$ cat src/rtl/ccip_tx_rr_sched_if.sv
// Bundle of request, response and grant signals between the sub-AFU side
// (master) and the round-robin Tx scheduler (slave).
interface ccip_tx_rr_sched_if #(
  parameter int NUM_SUB_AFUS = 8,
  parameter int IDX_W        = $clog2(NUM_SUB_AFUS)
);
  logic [NUM_SUB_AFUS-1:0] req_valid;
  logic                    up_almFull;
  logic                    rsp_valid;
  logic [IDX_W-1:0]        rsp_idx;
  logic                    grant_valid;
  logic [IDX_W-1:0]        grant_idx;
  logic [NUM_SUB_AFUS-1:0] grant_onehot;
  logic [NUM_SUB_AFUS-1:0] credit_exhausted;
  logic                    rsp_underflow;
  logic [31:0]             stat_grants;

  modport master (
    output req_valid, up_almFull, rsp_valid, rsp_idx,
    input  grant_valid, grant_idx, grant_onehot, credit_exhausted,
           rsp_underflow, stat_grants
  );

  modport slave (
    input  req_valid, up_almFull, rsp_valid, rsp_idx,
    output grant_valid, grant_idx, grant_onehot, credit_exhausted,
           rsp_underflow, stat_grants
  );
endinterface

$ cat src/rtl/ccip_tx_rr_sched.sv
// Round-robin Tx grant scheduler with per-requester outstanding-credit limits.
// Optional grant counter enabled by macro CCIP_TX_SCHED_STATS_EN.
module ccip_tx_rr_sched #(
  parameter int NUM_SUB_AFUS    = 8,
  parameter int MAX_OUTSTANDING = 64
) (
  input  logic                   pClk,
  input  logic                   SoftReset,
  ccip_tx_rr_sched_if.slave      bus
);
  localparam int IDX_W = $clog2(NUM_SUB_AFUS);
  localparam int CNT_W = $clog2(MAX_OUTSTANDING + 1);
  localparam logic [CNT_W-1:0] CNT_MAX = CNT_W'(MAX_OUTSTANDING);

  logic [CNT_W-1:0]        cnt_q [NUM_SUB_AFUS];
  logic [CNT_W-1:0]        cnt_d [NUM_SUB_AFUS];
  logic [IDX_W-1:0]        ptr_q, ptr_d;
  logic                    grant_valid_q, grant_valid_d;
  logic [IDX_W-1:0]        grant_idx_q, grant_idx_d;
  logic [NUM_SUB_AFUS-1:0] grant_onehot_q, grant_onehot_d;
  logic [NUM_SUB_AFUS-1:0] credit_exh_q, credit_exh_d;
  logic                    rsp_underflow_q, rsp_underflow_d;

  logic [NUM_SUB_AFUS-1:0] elig_s;
  logic [IDX_W-1:0]        cand_s [NUM_SUB_AFUS];
  logic                    win_found_s;
  logic [IDX_W-1:0]        win_idx_s;
  logic                    grant_fire_s;
  logic [NUM_SUB_AFUS-1:0] inc_s, hit_s;
  logic                    rsp_bad_s;

  // Eligibility and the rotated search order starting just past the last winner.
  always_comb begin
    for (int i = 0; i < NUM_SUB_AFUS; i++) begin
      elig_s[i] = bus.req_valid[i] && (cnt_q[i] < CNT_MAX);
      cand_s[i] = IDX_W'((int'(ptr_q) + i) % NUM_SUB_AFUS);
    end
  end

  always_comb begin
    win_found_s = 1'b0;
    win_idx_s   = ptr_q;
    for (int k = 0; k < NUM_SUB_AFUS; k++) begin
      if (!win_found_s && elig_s[cand_s[k]]) begin
        win_found_s = 1'b1;
        win_idx_s   = cand_s[k];
      end else begin
        win_found_s = win_found_s;
      end
    end
    grant_fire_s = win_found_s && !bus.up_almFull;
  end

  // Credit accounting; a grant and a response on the same index cancel out.
  always_comb begin
    rsp_bad_s = bus.rsp_valid && (int'(bus.rsp_idx) >= NUM_SUB_AFUS);
    for (int i = 0; i < NUM_SUB_AFUS; i++) begin
      inc_s[i] = grant_fire_s && (win_idx_s == IDX_W'(i));
      hit_s[i] = bus.rsp_valid && (bus.rsp_idx == IDX_W'(i));
      if (hit_s[i] && (cnt_q[i] == '0)) begin
        rsp_bad_s = 1'b1;
      end else begin
        rsp_bad_s = rsp_bad_s;
      end
      case ({inc_s[i], hit_s[i]})
        2'b10:   cnt_d[i] = cnt_q[i] + CNT_W'(1);
        2'b01:   cnt_d[i] = (cnt_q[i] == '0) ? cnt_q[i] : cnt_q[i] - CNT_W'(1);
        default: cnt_d[i] = cnt_q[i];
      endcase
      credit_exh_d[i] = (cnt_d[i] == CNT_MAX);
    end
    rsp_underflow_d = rsp_underflow_q || rsp_bad_s;
  end

  always_comb begin
    grant_valid_d = grant_fire_s;
    if (grant_fire_s) begin
      grant_idx_d    = win_idx_s;
      grant_onehot_d = NUM_SUB_AFUS'(1) << win_idx_s;
      ptr_d          = IDX_W'((int'(win_idx_s) + 1) % NUM_SUB_AFUS);
    end else begin
      grant_idx_d    = grant_idx_q;
      grant_onehot_d = '0;
      ptr_d          = ptr_q;
    end
  end

  // Scheduler state register with synchronous reset.
  always_ff @(posedge pClk) begin
    if (SoftReset) begin
      for (int i = 0; i < NUM_SUB_AFUS; i++) cnt_q[i] <= '0;
      ptr_q           <= '0;
      grant_valid_q   <= 1'b0;
      grant_idx_q     <= '0;
      grant_onehot_q  <= '0;
      credit_exh_q    <= '0;
      rsp_underflow_q <= 1'b0;
    end else begin
      for (int i = 0; i < NUM_SUB_AFUS; i++) cnt_q[i] <= cnt_d[i];
      ptr_q           <= ptr_d;
      grant_valid_q   <= grant_valid_d;
      grant_idx_q     <= grant_idx_d;
      grant_onehot_q  <= grant_onehot_d;
      credit_exh_q    <= credit_exh_d;
      rsp_underflow_q <= rsp_underflow_d;
    end
  end

  assign bus.grant_valid      = grant_valid_q;
  assign bus.grant_idx        = grant_idx_q;
  assign bus.grant_onehot     = grant_onehot_q;
  assign bus.credit_exhausted = credit_exh_q;
  assign bus.rsp_underflow    = rsp_underflow_q;

`ifdef CCIP_TX_SCHED_STATS_EN
  logic [31:0] stat_grants_q;

  // Free-running grant counter, wraps naturally at 32 bits.
  always_ff @(posedge pClk) begin
    if (SoftReset) begin
      stat_grants_q <= 32'd0;
    end else if (grant_fire_s) begin
      stat_grants_q <= stat_grants_q + 32'd1;
    end else begin
      stat_grants_q <= stat_grants_q;
    end
  end

  assign bus.stat_grants = stat_grants_q;
`else
  assign bus.stat_grants = 32'd0;
`endif

endmodule
$ cat src/flat_wrapper.sv
// flat-port wrapper written by rule: the top's interface ports become plain ports
module ccip_tx_rr_sched_flat 
#(
  parameter int NUM_SUB_AFUS    = 8,
  parameter int MAX_OUTSTANDING = 64
)
  (pClk, SoftReset, bus_req_valid, bus_up_almFull, bus_rsp_valid, bus_rsp_idx, bus_grant_valid, bus_grant_idx, bus_grant_onehot, bus_credit_exhausted, bus_rsp_underflow, bus_stat_grants);
  ccip_tx_rr_sched_if #(.NUM_SUB_AFUS(NUM_SUB_AFUS)) bus_i ();
  input  logic pClk;
  input  logic SoftReset;
  input wire logic [$bits(bus_i.req_valid)-1:0] bus_req_valid;
  input wire logic [$bits(bus_i.up_almFull)-1:0] bus_up_almFull;
  input wire logic [$bits(bus_i.rsp_valid)-1:0] bus_rsp_valid;
  input wire logic [$bits(bus_i.rsp_idx)-1:0] bus_rsp_idx;
  output wire logic [$bits(bus_i.grant_valid)-1:0] bus_grant_valid;
  output wire logic [$bits(bus_i.grant_idx)-1:0] bus_grant_idx;
  output wire logic [$bits(bus_i.grant_onehot)-1:0] bus_grant_onehot;
  output wire logic [$bits(bus_i.credit_exhausted)-1:0] bus_credit_exhausted;
  output wire logic [$bits(bus_i.rsp_underflow)-1:0] bus_rsp_underflow;
  output wire logic [$bits(bus_i.stat_grants)-1:0] bus_stat_grants;
  assign bus_i.req_valid = bus_req_valid;
  assign bus_i.up_almFull = bus_up_almFull;
  assign bus_i.rsp_valid = bus_rsp_valid;
  assign bus_i.rsp_idx = bus_rsp_idx;
  assign bus_grant_valid = bus_i.grant_valid;
  assign bus_grant_idx = bus_i.grant_idx;
  assign bus_grant_onehot = bus_i.grant_onehot;
  assign bus_credit_exhausted = bus_i.credit_exhausted;
  assign bus_rsp_underflow = bus_i.rsp_underflow;
  assign bus_stat_grants = bus_i.stat_grants;
  ccip_tx_rr_sched #(.NUM_SUB_AFUS(NUM_SUB_AFUS), .MAX_OUTSTANDING(MAX_OUTSTANDING)) u_core (.pClk(pClk), .SoftReset(SoftReset), .bus(bus_i));
endmodule
$ cat config.mk
export PLATFORM = asap7
export DESIGN_NAME = ccip_tx_rr_sched_flat
export DESIGN_NICKNAME = d
export VERILOG_FILES = /design/src/rtl/ccip_tx_rr_sched_if.sv /design/src/rtl/ccip_tx_rr_sched.sv /design/src/flat_wrapper.sv
export SDC_FILE = /design/constraint.sdc
export NUM_CORES = 1
export LEC_CHECK = 0
export BUFFER_PORTS_ARGS = -buffer_cell BUFx4_ASAP7_75t_R
export CAP_MARGIN = 10
export CORE_MARGIN = 3
export CORE_UTILIZATION = 50
export CORNER = BC
export CTS_CLUSTER_DIAMETER = 15
export DETAILED_ROUTE_END_ITERATION = 12
export PLACE_DENSITY = 0.78
export REMOVE_ABC_BUFFERS = 1
export SLEW_MARGIN = 20
export SYNTH_ARGS = -nofsm -noshare
export SYNTH_HDL_FRONTEND = slang
export SYNTH_SLANG_ARGS = --single-unit
$ cat constraint.sdc
# times in ps, capacitances in fF
create_clock -name pClk -period 510 [get_ports pClk]
set_input_delay 76.5 -clock pClk [delete_from_list [all_inputs] [get_ports pClk]]
set_output_delay 76.5 -clock pClk [all_outputs]
set_load 2 [all_outputs]
==> metrics.txt, run 1 <==
status=finished, final reports clean; most common cell after layout, fill and taps aside=INVx1; RSZ-0062 raised after global routing=false; # resized after CTS=0; crit-path max cell delay=60 ps; async set-or-reset flop fraction in the synthesized netlist=0%; Die X=20.7 um; final wirelength=2370 um; # rows=53; die area=430 um2; Final Hold Viols=0; switching fraction of total power=49.6%; M3 Resource Use GR=12.2%; critical path endpoint category=flop; CTS tree=done; commonest cells after routing, fill and taps aside=84 x INVx1, 80 x DFFHQNx1, 77 x OR3x1; H-tree depth=3; Placer Congestion=0.624; Buf+Inv Stages, Crit Path=1; Clock Latency Late Sink=49 ps; power share of the clock group=8.9%; Hold Buf Count CTS=0; static leakage=72.6 nW; drt wl/cell=2.28 um; Die H=20.7 um; clock buffer depth=2; mapped cell area=109 um2; FF-to-FF End=u_core.bus.credit_exhausted[3]; dpl hpwl=1810 um; Post-Synthesis Cells=934; first-pass GRT wire length=3650 um; #FFs+latches synth=80; io pins=68; Setup Viol. Count Final=0; P&R area growth vs syn=2.90%; Reg2Reg Setup Slack=21 ps; syn_area_per_cell=0.116 um2; total gr overflow=0; VDD IR-drop max=6.16 mV; M2 GRT Util=15.2%; hold path depth=2; fin nets=944; cell family with most CP delay=simple AND/OR/NAND/NOR gates; worst-case reg-to-reg path depth=13; CORE AREA=210 um2; Antenna Nets Post-Route=0; CP required=551 ps; Min Hold Slack=55.6 ps; fraction of layout cells with a size suffix above 1=27.7%; aggregate global-route resource usage=6.30%; routed vias=8435; port buffer count=35; CP max FO=18; Max Cap Viol=0; crit path cell chain=BUFx3, OAI21x1, AND2x4, AO211x2, AND4x1, AND3x1, AOI22x1, AO221x1, OR4x1, NAND3x1, AND4x1, AND4x1, AND4x1; first drt pass iteration count=4; Peak Freq=2.04 GHz; clock skew=3.95 ps; Crit-path slowest cell=OR4x1; Reg power frac=19.4%; Worst R2R Start=u_core.ptr_q[0]; Startpoint Class=flop; gr busiest metal=M2; starting density of the core=51.7%; logic gate share of total power=71.7%; vias in the first global route=7313; min-delay worst type=reg -> reg; Worst-Margin Slew=127 ps; Hold Path End=u_core.cnt_q[0][19]; placed cell area=110 um2; drt drc=0; Final period util=95.9%; Int Pwr=0.932 mW; clk slew on worst S/H paths=20 ps; M4 usage=1.91%; CTS buffer count=9; Hold Path Origin=u_core.cnt_q[0][19]; drt first-iter violations=203; critical path class=reg -> reg; # clock sinks=80; Yosys cell types=48; P_sw=0.918 mW; Primary FF master, synth=DFFHQNx1; Root Driver=BUFx4; ANT cells=0; Layout Utilization=53.1%; Seq/Total Area, Yosys=21.5%; post-CTS setup buffers=0; max-slew violation count=0; Crit path arrival time=530 ps; largest net degree at the start of global routing=50; via/cell ratio=8.11; Ys Warns=1; Filler Cell Count=1141; minimum clock period=489 ps; Pwr Density=16600 nW/um2; most used cell, CP=AND4x1; final instance area=112 um2; Rel. slew slack=60.3%
## cells in the mapped netlist (10+ instances only)
master    count  area, um2
AND2x2       58       5.07
AND3x1       55       4.81
AND4x1       34       3.47
AND5x1       11       1.28
AO21x1       32       2.80
AO221x1      14       2.04
AO32x1       11       1.28
AOI21x1      27       3.15
BUFx2        80       5.83
DFFHQNx1     80       23.3
INVx1        84       3.67
NAND2x1      49       4.29
NAND3x1      12       1.92
NOR2x1       58       5.07
NOR3x1       12       1.92
OA211x2      33       3.85
OA21x2       34       3.47
OAI21x1      16       1.87
OR3x1        77       6.74
OR4x1        33       3.37
OR5x1        11       1.28
XNOR2x2      10       1.60
## metal layers
| metal | share of wire [%] | vias up | routed length (um) |
|---|---|---|---|
| M5 | 2.3 | 4 | 54 |
| M3 | 47 | 528 | 1120 |
| M1 | - | 3336 | - |
| M2 | 39 | 4504 | 932 |
| M7 | 0 | - | 0 |
| M6 | 0.084 | 0 | 2 |
| M4 | 11 | 63 | 258 |
## flip-flops by register name, summed over array words and instances (netlist names)
| name | count |
|---|---|
| u_core.bus.grant_onehot | 8 |
| u_core.bus.grant_valid | 1 |
| u_core.cnt_q | 56 |
| u_core.bus.rsp_underflow | 1 |
| u_core.ptr_q | 3 |
| u_core.bus.credit_exhausted | 8 |
| u_core.bus.grant_idx | 3 |
## power groups by stage
stage	registers, mW	clock network, mW	logic [mW]
floorplan	0.376	0	1.10
global placement	0.368	0	1.30
detailed placement	0.368	0	1.31
CTS	0.359	0.167	1.31
global route	0.362	0.174	1.37
finish	0.359	0.165	1.33
## tightest hold or removal path, delay by kind of cell (launching register included)
kind            cells  cell delay [ps]
flops               1               47
compound gates      1               15
simple gates        1                6
## metrics by stage
| step | setup TNS, ps | instances | power [mW] | setup slack (ps) |
|---|---|---|---|---|
| detailed placement | 0 | 1024 | 1.68 | 22.7 |
| global route | 0 | 1040 | 1.91 | 9.09 |
| global placement | 0 | 1024 | 1.67 | 25.6 |
| finish | 0 | 1040 | 1.85 | 20.8 |
| floorplan | -215 | 871 | 1.48 | -47.7 |
| CTS | 0 | 1040 | 1.84 | 26.2 |
## cell families (layout without fill, tap and decap cells)
kind of cell           Yosys count  in the layout  share of synthesized area (%)
AND/OR/NAND/NOR                432            432                           38.2
AO/OA/AOI/OAI                  225            225                           27.2
buffers and inverters          180            149                           10.6
flip-flops                      80             80                           21.5
XOR/XNOR                        16             16                           2.38
other                            1             32                         0.0403
## cell type report
type | count | area [um2] | share of cell area (%)
multi-input combinational | 673 | 73.7 | 65.9
timing repair buffer | 47 | 4.62 | 4.14
tie | 32 | 1.40 | 1.25
sequential | 80 | 23.3 | 20.9
clock inverter | 3 | 0.277 | 0.248
clock buffer | 13 | 1.53 | 1.37
tap | 106 | 3.09 | 2.77
inverter | 86 | 3.79 | 3.39
## worst max-delay path by stage
stage,slack (ps),cells after the start,end,startpoint
6_report,21,13,u_core.bus.credit_exhausted[3],u_core.ptr_q[0]
5_1_grt,9,13,u_core.bus.credit_exhausted[3],u_core.ptr_q[0]
4_1_cts,26,13,u_core.bus.credit_exhausted[3],u_core.ptr_q[0]
3_5_place_dp,23,13,u_core.bus.credit_exhausted[3],bus_req_valid[5]
3_3_place_gp,26,14,u_core.bus.credit_exhausted[0],bus_req_valid[5]
2_1_floorplan,-48,12,u_core.bus.credit_exhausted[7],u_core.ptr_q[0]
(Power assumes the default switching activity.)
==> run 2, diff against run 1 <==
- ABC_AREA: unset -> 1
- GPL_ROUTABILITY_DRIVEN: unset -> 0
==> run 2 against run 1 <==
  * Clock-buffer cell count did not move
  * Final area grew 12%
  * Critical path depth grew 7
  * Synthesized cell count grew 14%
  * Flip-flop and latch count unchanged
  * Setup slack improved by 11 ps
  * Largest power group unchanged
==> metrics.txt, run 2 <==
status=finished, final reports clean; Crit path arrival time=520 ps (-10 ps); Yosys cell types=37 (-23%); VDD IR-drop max=4.89 mV (-21%); Filler Cell Count=1291 (+13%); final wirelength=2260 um (-4.5%); fraction of layout cells with a size suffix above 1=23.1% (-4.7 points); Synth area leader=DFFHQNx1; critical path endpoint category=flop; cell family with most CP delay=simple AND/OR/NAND/NOR gates; Post-Synthesis Cells=1069 (+14%); min-delay worst type=reg -> reg; Final Hold Viols=0 (unchanged); clock skew=4.21 ps (+0.262 ps); Final period util=93.8% (-2.1 points); Hold Buf Count CTS=0 (unchanged); crit path cell chain=BUFx3, AOI21x1, OAI21x1, AOI21x1, NOR2x2, NOR2x2, NAND3x2, NOR2x1, NAND3x1, NAND2x1, INVx1, NAND2x1, AOI21x1, NOR2x2, NAND3x2, AND3x1, NOR2x1, NOR2x1, NAND2x1, NOR2x1; setup TNS=0 ps (unchanged); Ys Warns=1 (unchanged); Rel. slew slack=72.0% (+12 points); # resized after CTS=0 (unchanged); fin cells=1209 (+16%); Layout Utilization=53.6% (+0.50 points); hold path depth=2 (unchanged); clk slew on worst S/H paths=20 ps (about the same); die area=460 um2 (+7.1%); Primary FF master, synth=DFFHQNx1; syn_area_per_cell=0.112 um2 (-3.9%); async set-or-reset flop fraction in the synthesized netlist=0% (unchanged); Max Cap Viol=0 (unchanged); aggregate global-route resource usage=5.90% (-0.41 points); Die H=21.5 um (+3.5%); starting density of the core=51.3% (-0.32 points); CORE AREA=233 um2 (+11%); most used cell, CP=NOR2x1; Largest register FFs=56 (unchanged); fin nets=1107 (+17%); H-tree depth=3 (unchanged); Synth area leaders=DFFHQNx1 20%, NOR2x1 14%, AOI21x1 8.8%, NAND2x1 8.3%, OAI21x1 7.4%; placed cell area=123 um2 (+12%); most numerous cell in the Yosys netlist=NOR2x1; most common cell after layout, fill and taps aside=NOR2x1; drt wl/cell=1.87 um (-18%); Worst-Margin Slew=89.6 ps (-37.4 ps); vias in the first global route=7398 (+1.2%); CP max FO=14 (-4); first drt pass iteration count=3 (-1); crit-path max cell delay=63 ps (+3 ps); first-pass GRT wire length=3580 um (-1.9%); io pins=68 (unchanged); mapped cell area=119 um2 (+10%); CTS buffer count=9 (unchanged); minimum clock period=479 ps (-10.6 ps); Yosys top cell area share=19.5% (-2.0 points); P&R area growth vs syn=4.52%; worst-case reg-to-reg path depth=20 (+7); drt drc=0 (unchanged); drt first-iter violations=109 (-46%); final instance area=125 um2 (+12%); Pwr Density=15000 nW/um2 (-9.5%); CP required=551 ps (about the same); post-CTS setup buffers=0 (unchanged); largest net degree at the start of global routing=36 (-28%); clock buffer depth=2 (unchanged); CTS tree=done; critical path class=reg -> reg; commonest cells after routing, fill and taps aside=190 x NOR2x1, 134 x INVx1, 114 x NAND2x1; port buffer count=35 (unchanged); RSZ-0062 raised after global routing=false; Crit-path slowest cell=DFFHQNx1; Seq/Total Area, Yosys=19.5% (-2.0 points); synth cell count leaders=190 x NOR2x1, 134 x INVx1, 114 x NAND2x1, 90 x AOI21x1, 89 x AND2x2; Reg with most FFs=u_core.cnt_q; Root Driver=BUFx4; Antenna Nets Post-Route=0 (unchanged); routed vias=8102 (-3.9%); Cells after DPL=1193 (+17%); WP depth=20 (+7); Clock Latency Late Sink=50 ps (about the same); max-slew violation count=0 (unchanged); Setup Viol. Count Final=0 (unchanged); # clock sinks=80 (unchanged); Die X=21.5 um (+3.5%); ANT cells=0 (unchanged); static leakage=80.0 nW (+10%); # rows=56 (+5.7%); #FFs+latches synth=80 (unchanged); Peak Freq=2.09 GHz (+2.2%); Startpoint Class=flop; via/cell ratio=6.70 (-17%); total gr overflow=0 (unchanged); dpl hpwl=1910 um (+5.4%); Buf+Inv Stages, Crit Path=2 (+1)
-- run 2: changes by cell type in the layout (fill, tap and decap cells not counted), moves of 24 or more --
cell,before,now
NOR2x1,58,190
OR3x1,77,1
OR4x1,33,8
NAND3x1,12,36
OAI21x1,16,76
NAND2x1,49,114
AND4x1,34,2
INVx1,84,134
XOR2x2,5,37
OA211x2,33,3
AND2x2,58,89
AOI21x1,27,90
-- run 2: cells by family after synthesis --
| group | synth area share (%) |
|---|---|
| other cells | 0.0366 |
| compound gates | 21.8 |
| buf+inv | 9.85 |
| xor+xnor | 6.32 |
| flops | 19.5 |
| simple gates | 42.5 |
-- run 2: path summary, 6_finish.rpt --
check / from / to / slack, ps
max reg2reg: u_core.ptr_q[0] / u_core.bus.credit_exhausted[6] / 31
max: u_core.ptr_q[0] / u_core.bus.credit_exhausted[6] / 31
min reg2reg: u_core.bus.grant_idx[1] / u_core.bus.grant_idx[1] / 49
min: u_core.bus.grant_idx[1] / u_core.bus.grant_idx[1] / 49
-- run 2: routing by layer --
metal / GRT usage [%] / vias up / wire length, um
M4: 1.85 / 59 / 189
M3: 12.1 / 314 / 1120
M1: - / 3366 / -
M2: 13.1 / 4361 / 887
M7: 0 / - / 0
M6: 0 / 0 / 0
M5: 1.46 / 2 / 69
-- run 2: worst reg2reg max path, delay by kind of cell, from the launching register on --
kind / cells / stage delay [ps]
and+or+nand+nor: 14 / 287
AOI/OAI and AO/OA: 4 / 76
DFF: 1 / 63
buffers and inverters: 2 / 45
-- run 2: area by class of cell --
class	count	area, um2	area share (%)
Clock buffer	13	1.74	1.39
Multi-Input combinational cell	786	84.3	67.5
Inverter	141	6.37	5.10
Tap cell	112	3.27	2.62
Sequential cell	80	23.3	18.7
Timing Repair Buffer	42	4.18	3.35
Clock inverter	3	0.248	0.199
Tie cell	32	1.40	1.12
-- run 2: power breakdown --
| part | internal (mW) | total [mW] | switching, mW |
|---|---|---|---|
| Combinational | 0.466 | 1.34 | 0.878 |
| Sequential | 0.305 | 0.349 | 0.0442 |
| Clock | 0.0899 | 0.179 | 0.0892 |
| Total | 0.860 | 1.87 | 1.01 |
-- run 2: metrics by stage --
step                hold WS (ps)  setup slack, ps  power [mW]
CTS                         49.2             38.1        1.88
detailed placement          49.0             34.1        1.70
global route                51.0             14.8        1.94
floorplan                   46.3            -30.8        1.56
finish                      48.8             31.4        1.87
global placement            48.5             40.3        1.69
